**src/rtl/mem_stage.sv**
```systemverilog
// mem_stage: pipeline stage between ALU and register-write for the 16-bit core.
// Issues loads/stores on a req/ack data-memory bus and stalls upstream
// (ready_o low) while an access is outstanding. Every instruction yields one
// registered single-cycle valid_o pulse carrying its write-back result.
//
// Ports:
//   clk, reset            clock, asynchronous active-high reset
//   valid_i / ready_o     upstream handshake (ready_o = stage idle)
//   mem_read_i, mem_write_i, byte_i, addr_i, store_data_i
//                         access description from the ALU stage
//   reg_write_i, reg_dest_i, setPC_i
//                         write-back control carried alongside the access
//   mem_addr, mem_wdata, mem_be, mem_we, mem_req
//                         registered bus request (held while mem_req=1)
//   mem_ack, mem_rdata    bus response (rdata valid with ack)
//   valid_o, reg_write_o, reg_dest_o, data_out_o, setPC_o, fault_o
//                         registered result to the register-write stage
module mem_stage #(
  parameter int TIMEOUT = 16,  // BUS cycles without ack before abort; 0 = never
  parameter int TCW     = 5    // timeout counter width, 2^TCW > TIMEOUT
) (
  input  logic        clk,
  input  logic        reset,
  input  logic        valid_i,
  output logic        ready_o,
  input  logic        mem_read_i,
  input  logic        mem_write_i,
  input  logic        byte_i,
  input  logic [15:0] addr_i,
  input  logic [15:0] store_data_i,
  input  logic [1:0]  reg_write_i,
  input  logic [3:0]  reg_dest_i,
  input  logic        setPC_i,
  output logic [15:0] mem_addr,
  output logic [15:0] mem_wdata,
  output logic [1:0]  mem_be,
  output logic        mem_we,
  output logic        mem_req,
  input  logic        mem_ack,
  input  logic [15:0] mem_rdata,
  output logic        valid_o,
  output logic [1:0]  reg_write_o,
  output logic [3:0]  reg_dest_o,
  output logic [15:0] data_out_o,
  output logic        setPC_o,
  output logic        fault_o
);

  typedef enum logic {IDLE, BUS} state_t;

  // Counter value on the edge that completes the TIMEOUT-th BUS cycle.
  localparam logic [TCW-1:0] LIMIT = TCW'((TIMEOUT > 0) ? (TIMEOUT - 1) : 0);

  state_t         state;
  logic [TCW-1:0] wait_cnt;
  logic [15:0]    addr_cap;      // raw (unaligned) address of the access
  logic           byte_cap;
  logic [1:0]     reg_write_cap;
  logic [3:0]     reg_dest_cap;
  logic           setpc_cap;

  logic           is_mem;
  logic           limit_hit;
  logic [7:0]     lane;
  logic [15:0]    load_data;

  assign ready_o   = (state == IDLE);
  assign is_mem    = mem_read_i | mem_write_i;
  assign limit_hit = (TIMEOUT > 0) && (wait_cnt == LIMIT);

  // Byte loads take the lane addressed by bit 0 and zero-extend it.
  assign lane      = addr_cap[0] ? mem_rdata[15:8] : mem_rdata[7:0];
  assign load_data = byte_cap ? {8'h00, lane} : mem_rdata;

  always_ff @(posedge clk or posedge reset) begin
    if (reset) begin
      state         <= IDLE;
      wait_cnt      <= '0;
      addr_cap      <= '0;
      byte_cap      <= 1'b0;
      reg_write_cap <= '0;
      reg_dest_cap  <= '0;
      setpc_cap     <= 1'b0;
      mem_addr      <= '0;
      mem_wdata     <= '0;
      mem_be        <= '0;
      mem_we        <= 1'b0;
      mem_req       <= 1'b0;
      valid_o       <= 1'b0;
      reg_write_o   <= '0;
      reg_dest_o    <= '0;
      data_out_o    <= '0;
      setPC_o       <= 1'b0;
      fault_o       <= 1'b0;
    end else begin
      valid_o <= 1'b0;
      case (state)
        IDLE: begin
          if (valid_i) begin
            if (is_mem) begin
              state         <= BUS;
              wait_cnt      <= '0;
              mem_req       <= 1'b1;
              // A set write bit makes it a store even if read is also set.
              mem_we        <= mem_write_i;
              mem_addr      <= byte_i ? addr_i : {addr_i[15:1], 1'b0};
              mem_be        <= byte_i ? (addr_i[0] ? 2'b10 : 2'b01) : 2'b11;
              mem_wdata     <= byte_i ? {store_data_i[7:0], store_data_i[7:0]}
                                      : store_data_i;
              addr_cap      <= addr_i;
              byte_cap      <= byte_i;
              reg_write_cap <= reg_write_i;
              reg_dest_cap  <= reg_dest_i;
              setpc_cap     <= setPC_i;
            end else begin
              valid_o     <= 1'b1;
              data_out_o  <= addr_i;
              reg_write_o <= reg_write_i;
              reg_dest_o  <= reg_dest_i;
              setPC_o     <= setPC_i;
              fault_o     <= 1'b0;
            end
          end
        end
        BUS: begin
          // Ack is checked first so an ack on the limit edge completes normally.
          if (mem_ack) begin
            state       <= IDLE;
            mem_req     <= 1'b0;
            valid_o     <= 1'b1;
            fault_o     <= 1'b0;
            reg_write_o <= reg_write_cap;
            reg_dest_o  <= reg_dest_cap;
            setPC_o     <= setpc_cap;
            data_out_o  <= mem_we ? addr_cap : load_data;
          end else if (limit_hit) begin
            state       <= IDLE;
            mem_req     <= 1'b0;
            valid_o     <= 1'b1;
            fault_o     <= 1'b1;
            reg_write_o <= 2'b00;
            reg_dest_o  <= reg_dest_cap;
            setPC_o     <= 1'b0;
            data_out_o  <= addr_cap;
          end else begin
            wait_cnt <= wait_cnt + TCW'(1);
          end
        end
        default: state <= IDLE;
      endcase
    end
  end

endmodule

```
**config.mk**
```make
export PLATFORM = asap7
export DESIGN_NAME = mem_stage
export DESIGN_NICKNAME = d
export VERILOG_FILES = /design/src/rtl/mem_stage.sv
export SDC_FILE = /design/constraint.sdc
export NUM_CORES = 1
export LEC_CHECK = 0
export BUFFER_PORTS_ARGS = -buffer_cell BUFx2_ASAP7_75t_R
export CORE_ASPECT_RATIO = 0.7
export CORE_MARGIN = 1.5
export CORE_UTILIZATION = 40
export CORNER = WC
export DETAILED_ROUTE_END_ITERATION = 10
export GPL_ROUTABILITY_DRIVEN = 1
export SYNTH_ARGS = -nofsm -noshare
export SYNTH_HDL_FRONTEND = slang
export SYNTH_SLANG_ARGS = --single-unit
```
**constraint.sdc**
```tcl
# times in ps, capacitances in fF
create_clock -name clk -period 450 [get_ports clk]
set_input_delay 45 -clock clk [delete_from_list [all_inputs] [get_ports clk]]
set_output_delay 45 -clock clk [all_outputs]
set_load 1 [all_outputs]
```
Word level (Yosys, flattened, before mapping)
Index checks and enable logic that the tools add are counted.
{"block": "totals", "reg_bits": 91, "input_bits": 62, "output_inout_bits": 62, "word_cells": 83}
{"block": "classes", "addsub": 1, "n_eq_ne": 7, "n_mux": 51, "bitwise": 2, "n_reduce_logical": 4}
{"op": "$mux 16", "count": 7}
{"op": "$pmux 16 s2", "count": 1}
{"op": "$mux 1", "count": 20}
{"op": "$mux 5", "count": 4}
{"op": "$mux 4", "count": 4}
{"op": "$mux 2", "count": 6}
{"op": "$pmux 1 s2", "count": 5}
{"op": "$pmux 5 s2", "count": 1}
{"op": "$reduce_and 3->1", "count": 3}
{"op": "$mux 8", "count": 1}
{"op": "$ne 2x2->1 const B", "count": 4}
{"op": "$pmux 4 s2", "count": 1}
{"op": "$add 5x1->5 const B", "count": 1}
{"op": "$eq 5x4->1 const B", "count": 1}
{"op": "$pmux 2 s2", "count": 1}
{"op": "$reduce_and 4->1", "count": 1}
{"op": "$ne 3x2->1 const B", "count": 1}
{"op": "$ne 2x1->1 const B", "count": 1}
{"op": "$not 1->1", "count": 1}
{"op": "$or 1x1->1", "count": 1}

Depth between registers and ports, before layout
Gate-level depths: netlist (run 1).
{"block": "logic_depth", "depth_word": 5, "ltp_mapped": 6, "ltp_nobuf": 4}

Worst setup path before layout (run 1)
Ideal clock, no wire load.
{"block": "synth_path", "path_kind": "reg2reg", "from": "register wait_cnt[0]", "to": "register data_out_o[1]", "setup_ps": 38.5, "arrival_time_ps": 390.9, "t_required_ps": 411.5, "slack_ps": 20.6, "stages_incl_launch_ff": 6, "n_path_buf": 1, "synth_period_minus_slack_ps": 429.4, "cell_sequence": "DFFASRHQNx1 -> OR3x1 -> OR4x2 -> BUFx6f -> AO222x2 -> OAI21x1"}
{"block": "synth_via", "elab_chain_len": 3}
{"element": "start, declared", "line": "55", "rtl": "logic [TCW-1:0] wait_cnt;"}
{"element": "start signal, assigned", "line": "146", "rtl": "wait_cnt <= wait_cnt + TCW'(1);"}
{"element": "$eq 5x4->1", "line": "69", "rtl": "assign limit_hit = (TIMEOUT > 0) && (wait_cnt == LIMIT);"}
{"element": "$ne 3x2->1 (no source line)"}
{"element": "$reduce_and 3->1 (no source line)"}
{"element": "end signal, assigned", "line": "117", "rtl": "data_out_o <= addr_i;"}
{"element": "end signal, assigned", "line": "135", "rtl": "data_out_o <= mem_we ? addr_cap : load_data;"}
{"element": "end signal, assigned", "line": "144", "rtl": "data_out_o <= addr_cap;"}
{"element": "end, declared", "line": "44", "rtl": "output logic [15:0] data_out_o,"}
Every way passes these cells.
A chain may end at the register's enable or synchronous reset.

Worst setup path after layout (run 1)
{"block": "layout_path", "from": "register state", "to": "register data_out_o[2]"}
{"block": "layout_via", "elab_chain_len": 3, "word_cells_on_any_way": 6, "cone_classes": "3 x eq/ne; 1 x mux; 1 x bitwise; 1 x reduce/logical"}
{"element": "start, declared", "line": "54", "rtl": "state_t state;"}
{"element": "start signal, assigned", "line": "77", "rtl": "state <= IDLE;"}
{"element": "start signal, assigned", "line": "101", "rtl": "state <= BUS;"}
{"element": "start signal, assigned", "line": "128", "rtl": "state <= IDLE;"}
{"element": "$not 1->1 (no source line)"}
{"element": "$ne 2x2->1 (no source line)"}
{"element": "$reduce_and 3->1 (no source line)"}
Parallel ways exist; a longest one is shown, timed or not.

==> results of run 1 <==
## synth_stat cells (all sizes together)
cell	number
AOI22	1
OA211	13
OR2	16
AOI21	13
DFFASRHQN	76
OAI21	28
AO222	10
OR4	1
NOR3	1
AND2	6
OR3	10
AO32	1
NOR2	7
NAND2	34
TIEHI	1
AO221	12
AO22	1
NAND3	1
BUF	48
AOI211	8
AND4	10
AND3	4
OAI22	2
INV	92
OA21	35
AO211	1
AO21	16
## flip-flops by register name (all words and copies together), names as in the netlist, 2 cells and up
register	count
mem_addr	16
reg_write_o	2
reg_write_cap	2
mem_be	2
mem_wdata	16
wait_cnt	5
reg_dest_cap	4
reg_dest_o	4
data_out_o	16
## worst paths after layout
| path | startpoint | to | slack [ps] | cells after the start |
|---|---|---|---|---|
| worst min register to register | data_out_o[6]$_DFFE_PP0P_ | data_out_o[6]$_DFFE_PP0P_ | 81 | 1 |
| worst max register to register | state$_DFF_PP0_ | data_out_o[2]$_DFFE_PP0P_ | 18 | 4 |
| worst max-delay path | state$_DFF_PP0_ | data_out_o[2]$_DFFE_PP0P_ | 18 | 4 |
| min in group clk | store_data_i[2] | mem_wdata[2]$_DFFE_PP0P_ | 10 | 3 |
| max in group asynchronous | reset | mem_wdata[13]$_DFFE_PP0P_ | 298 | 4 |
| worst min-delay path | reset | wait_cnt[4]$_DFFE_PP0P_ | 9 | 3 |
## power by group
part	internal, W	switching, W
clock network	0.0000467	0.0000540
logic	0.000219	0.000211
registers	0.000275	0.0000493
## layer usage
metal / up-vias / track usage, %
M1: 1844 / -
M2: 2615 / 18.46
M4: 73 / 3.806
M6: 0 / 0
M7: - / 0
M3: 318 / 13.09
M5: 0 / 2.963
## placed cells by master (no fill, tap or decap), types with 13 or more instances in the layout
master / count
AO21x1: 16
AOI21x1: 13
BUFx2: 185
DFFASRHQNx1: 76
INVx1: 91
NAND2x1: 33
OA211x2: 13
OA21x2: 35
OAI21x1: 28
OR2x2: 16
TIEHIx1: 76
## area by class of cell
class                   count  area share, %
inverters                  92          5.106
well taps                  76          2.792
multi-input cells         231          31.97
flip-flops and latches     76          36.29
clock inverters             3         0.2938
clock buffers              12          1.763
tie cells                  76          4.187
repair buffers            189          17.59
## worst register-to-register path, stage by stage, from the launching register on
cell	delay (ps)
DFFASRHQNx1	119
BUFx2	99
NOR2x1	88
AO222x2	81
OAI21x1	14
## stage by stage
stage | setup slack (ps) | util, % | hold WS (ps) | area, um2 | std cells
after floorplan | 20.65 | - | 55.59 | 65.33 | 523
after global placement | 31.27 | 48.98 | 80.88 | 74.62 | 697
after detailed placement | 29.33 | 48.98 | 82.58 | 74.62 | 697
after CTS | 26.64 | 51.72 | 0.2649 | 78.80 | 747
after global routing | 6.907 | 52.11 | 1.726 | 79.39 | 755
final | 18.46 | 52.11 | 8.510 | 79.39 | 755
## cell families (layout without fill, tap and decap cells)
| kind of cell | after synthesis | in the layout | share of synthesized area, % |
|---|---|---|---|
| compound gates | 141 | 141 | 27.61 |
| buf+inv | 140 | 296 | 12.59 |
| flops | 76 | 76 | 46.43 |
| other cells | 1 | 76 | 0.07049 |
| simple gates | 90 | 90 | 13.30 |
==> flow_metrics.py, run 1 <==
metrics = {
    "cts": {
        "cts.sinks": 76,
        "cts_hold_buf": 35,
        "root_buffer": "BUFx4",
        "insertion_delay_ps": 93,
        "htree_levels": 3,
        "path_clk_slew_ps": 35,
        "cts_made_buffers": 9,
        "cts_setup_buffers": 0,
        "cts_resized": 0,
        "cts_tree": "built",
        "clock_path_buffers": 2,
    },
    "sta": {
        "rsz0062_at_grt": "no",
        "drv_slew": 0,
        "worst_pin_slew_ps": 183.9,
        "clock.fmax_ghz": 2.317,
        "period_minus_slack_ps": 431.5,
        "fin_skew_ps": 5.688,
        "final-setup-viol-count": 0,
        "max_slew_margin_pct": 42.53,
        "tns_ps": 0,
        "fin_crit_sh_pct": 95.90,
        "hold_violations": 0,
    },
    "power": {
        "powerDensity_nw_per_um2": 10780,
        "peakVddDrop_mv": 2.755,
        "power_leakage_nw": 720.9,
        "total_power_w": 0.0008562,
    },
    "worst_setup_path": {
        "cp_cell_sequence": "BUFx2 -> NOR2x1 -> AO222x2 -> OAI21x1",
        "slowest_stage": "DFFASRHQNx1",
        "path_buf_inv": 1,
        "crit_type": "flop to flop",
        "worstPathArrival_ps": 493,
        "cp_top_family": "flip-flops",
        "start_kind": "flop",
        "endpoint_kind": "flop",
        "cp_slowest_stage_delay_ps": 119,
        "worstPathMaxFanout": 22,
        "critPathRequiredTime_ps": 512,
    },
    "floorplanning": {
        "rows": 38,
        "ioPinCount": 124,
        "die_x_um": 17.89,
        "die_h_um": 13.42,
        "die-area_um2": 240.0,
        "initial_core_util_pct": 40.73,
        "core_region_area_um2": 152.4,
    },
    "placement": {
        "dp_hpwl_mm": 1.171,
        "place_congestion": 0.5588,
        "io_buffers": 123,
    },
    "global_route": {
        "grt_pass1_wl_mm": 2.363,
        "grt.overflow.total": 0,
        "first_global_vias": 4578,
        "grt_max_degree": 37,
        "grt_util_all_layers_pct": 7.718,
    },
    "cells_and_area": {
        "n_antenna_cell": 0,
        "layout-drive-gt1-share_pct": 42.86,
        "n_fill_cell": 842,
        "syn_to_final_growth_pct": 27.94,
        "nets": 737,
        "multiInputGateArea_um2": 25.38,
        "final-seq-area_um2": 28.81,
    },
    "drt": {
        "drc": 0,
        "drt_wl_total_mm": 1.513,
        "topRoutingLayerUsed": "M5",
        "ant_nets": 0,
        "m4_length_um": 188,
        "drt-pass1-iter-count": 4,
        "wl_per_cell_um": 2.004,
        "via_per_inst": 6.424,
        "vias": 4850,
        "wl_m3_um": 627,
        "first_iter_violations": 149,
        "wl_m2_um": 616,
    },
    "synthesis": {
        "syn_inst": 448,
        "synth_top_area_cell": "DFFASRHQNx1",
        "synth-seq-cells": 76,
        "avgSynthCellArea_um2": 0.1385,
        "synth_area_leaders": "DFFASRHQNx1, INVx1, OA21x2",
        "ys_warn_count": 1,
        "synth.distinct_cells": 32,
        "synth_area_um2": 62.05,
        "seq_area_frac_synth_pct": 46.43,
        "yosys.area.top_type_share_pct": 46.43,
    },
    "outcome": {
        "status": "complete, no violations",
    },
    "hold_path": {
        "hold_class": "input pin to async pin",
    },
    "job": {
        "cap_violations": 0,
    },
}
No activity file was read; power rests on OpenSTA's default activity.
==> run 2: changes to the inputs <==
==> constraint.sdc (replaced) <==
# times in ps, capacitances in fF
create_clock -name clk -period 450 [get_ports clk]
set_input_delay 90 -clock clk [delete_from_list [all_inputs] [get_ports clk]]
set_output_delay 90 -clock clk [all_outputs]
set_load 1 [all_outputs]
==> run 2 against run 1 <==
Effect of this change:
- clock power is essentially flat
- first-iteration DRC count shrank 21%
- routed wire length grew 1.4%
- setup slack gained 1.4 ps
- critical path type unchanged
==> flow_metrics.py, run 2 (synthesis results as in run 1) <==
metrics = {
    "cells_and_area": {
        "final-seq-area_um2": 28.81,
        "reg.largest.list": "data_out_o x16, mem_addr x16, mem_wdata x16",
        "final_cell_mix": "BUFx2, INVx1, DFFASRHQNx1, TIEHIx1, OA21x2",
        "layout-drive-gt1-share_pct": 38.99,
        "syn_to_final_growth_pct": 23.05,
        "nets": 693,
        "fin_util_pct": 50.11,
        "multiInputGateArea_um2": 25.38,
        "n_fill_cell": 838,
        "final_common_cell": "BUFx2",
        "n_antenna_cell": 0,
        "fin_area_um2": 76.36,
    },
    "drt": {
        "vias": 4767,
        "drt-pass1-iter-count": 4,
        "m4_length_um": 191,
        "first_iter_violations": 118,
        "drt_wl_total_mm": 1.534,
        "wl_m3_um": 656,
        "wl_per_cell_um": 2.154,
        "drc": 0,
        "ant_nets": 0,
        "wl_m2_um": 618,
        "via_per_inst": 6.695,
    },
    "worst_setup_path": {
        "r2r-start": "state$_DFF_PP0_",
        "critPathRequiredTime_ps": 516,
        "r2r_slack_ps": 20,
        "cp_slowest_stage_delay_ps": 118,
        "reg2regPathDepth": 5,
        "crit_type": "flop to flop",
        "start_kind": "flop",
        "worstPathArrival_ps": 496,
        "cp-startpoint": "state$_DFF_PP0_",
        "slowest_stage": "DFFASRHQNx1",
        "endpoint_kind": "flop",
        "r2r-end": "wait_cnt[1]$_DFFE_PP0P_",
        "cp_cell_sequence": "BUFx5 -> NOR2x1 -> OAI21x1 -> NAND3x1 -> AO211x2",
        "worstPathMaxFanout": 45,
    },
    "power": {
        "total_power_w": 0.0008533,
        "power_leakage_nw": 683.1,
        "powerDensity_nw_per_um2": 11170,
        "peakVddDrop_mv": 3.185,
    },
    "global_route": {
        "grt_max_degree": 46,
        "first_global_vias": 4446,
        "grt.overflow.total": 0,
        "grt_pass1_wl_mm": 2.405,
        "grt_util_all_layers_pct": 7.878,
    },
    "cts": {
        "root_buffer": "BUFx4",
        "cts_resized": 0,
        "cts_hold_buf": 0,
        "htree_levels": 3,
        "path_clk_slew_ps": 37,
        "cts_setup_buffers": 0,
        "cts_made_buffers": 9,
        "cts_tree": "built",
        "cts.sinks": 76,
        "insertion_delay_ps": 94,
        "clock_path_buffers": 2,
    },
    "placement": {
        "dpl_worst_slack_ps": 24.77,
        "io_buffers": 123,
        "place_congestion": 0.5368,
        "dp_hpwl_mm": 1.169,
        "dpl_cell_area_um2": 74.68,
    },
    "sta": {
        "clock.fmax_ghz": 2.325,
        "final-setup-viol-count": 0,
        "drv_slew": 0,
        "max_slew_margin_pct": 47.39,
        "hold_violations": 0,
        "worst_pin_slew_ps": 168.3,
        "rsz0062_at_grt": "no",
        "tns_ps": 0,
        "period_minus_slack_ps": 430.1,
        "fin_skew_ps": 6.151,
        "fin_crit_sh_pct": 95.58,
        "finalWorstSetupSlack_ps": 19.87,
    },
    "floorplanning": {
        "die_x_um": 17.89,
        "core_region_area_um2": 152.4,
        "ioPinCount": 124,
        "die-area_um2": 240.0,
        "initial_core_util_pct": 40.73,
        "rows": 38,
        "die_h_um": 13.42,
    },
    "hold_path": {
        "hold_class": "input pin to flop",
        "min_from": "store_data_i[7]",
        "hold_depth": 2,
        "holdPathEnd": "mem_wdata[7]$_DFFE_PP0P_",
    },
    "job": {
        "cap_violations": 0,
    },
    "outcome": {
        "status": "complete, no violations",
    },
}
## run 2: cell types whose count changed in the layout (fill, tap and decap cells not counted)
cell / change
BUFx2: -46
BUFx10: -1
BUFx3: +1
BUFx5: +1
BUFx6f: +1
BUFx8: +1
## run 2: worst max-delay path: cells and delay by family, from the launching register on
| kind | cells | cell delay [ps] |
|---|---|---|
| buffers and inverters | 1 | 88 |
| and+or+nand+nor | 2 | 98 |
| DFF | 1 | 118 |
| AOI/OAI and AO/OA | 2 | 97 |
## run 2: power by group
group / total, W / switching (W) / internal (W)
clock: 0.000102 / 0.0000555 / 0.0000469
sequential: 0.000325 / 0.0000497 / 0.000275
combinational: 0.000426 / 0.000210 / 0.000215
total: 0.000853 / 0.000316 / 0.000537
## run 2: layer usage
metal,vias up,part of all wire (%),GRT usage (%)
M1,1757,-,-
M2,2619,40,18.76
M3,321,43,13.45
M4,70,12,4.483
M5,0,4.4,2.367
M6,0,0,0
M7,-,0,0
## run 2: area by class of cell
class | count | area share, %
clock buffer | 13 | 1.890
multi-input combinational | 231 | 33.24
tap | 76 | 2.902
tie | 76 | 4.354
inverter | 92 | 5.308
timing repair buffer | 145 | 14.26
clock inverter | 3 | 0.3055
sequential | 76 | 37.73
## run 2: worst max-delay path by stage
stage | slack, ps | end | cells past startpoint
after floorplan | 11 | addr_cap[0]$_DFFE_PP0P_ | 1
after global placement | 31 | wait_cnt[1]$_DFFE_PP0P_ | 5
after detailed placement | 25 | wait_cnt[1]$_DFFE_PP0P_ | 5
after CTS | 22 | wait_cnt[1]$_DFFE_PP0P_ | 5
after global routing | 3 | wait_cnt[1]$_DFFE_PP0P_ | 5
final | 20 | wait_cnt[1]$_DFFE_PP0P_ | 5
## run 2: per-stage QoR
stage / cells / hold WS [ps]
after detailed placement: 696 / 82.66
after global routing: 712 / 16.56
final: 712 / 26.10
after floorplan: 523 / 77.86
after global placement: 696 / 81.90
after CTS: 712 / 23.47
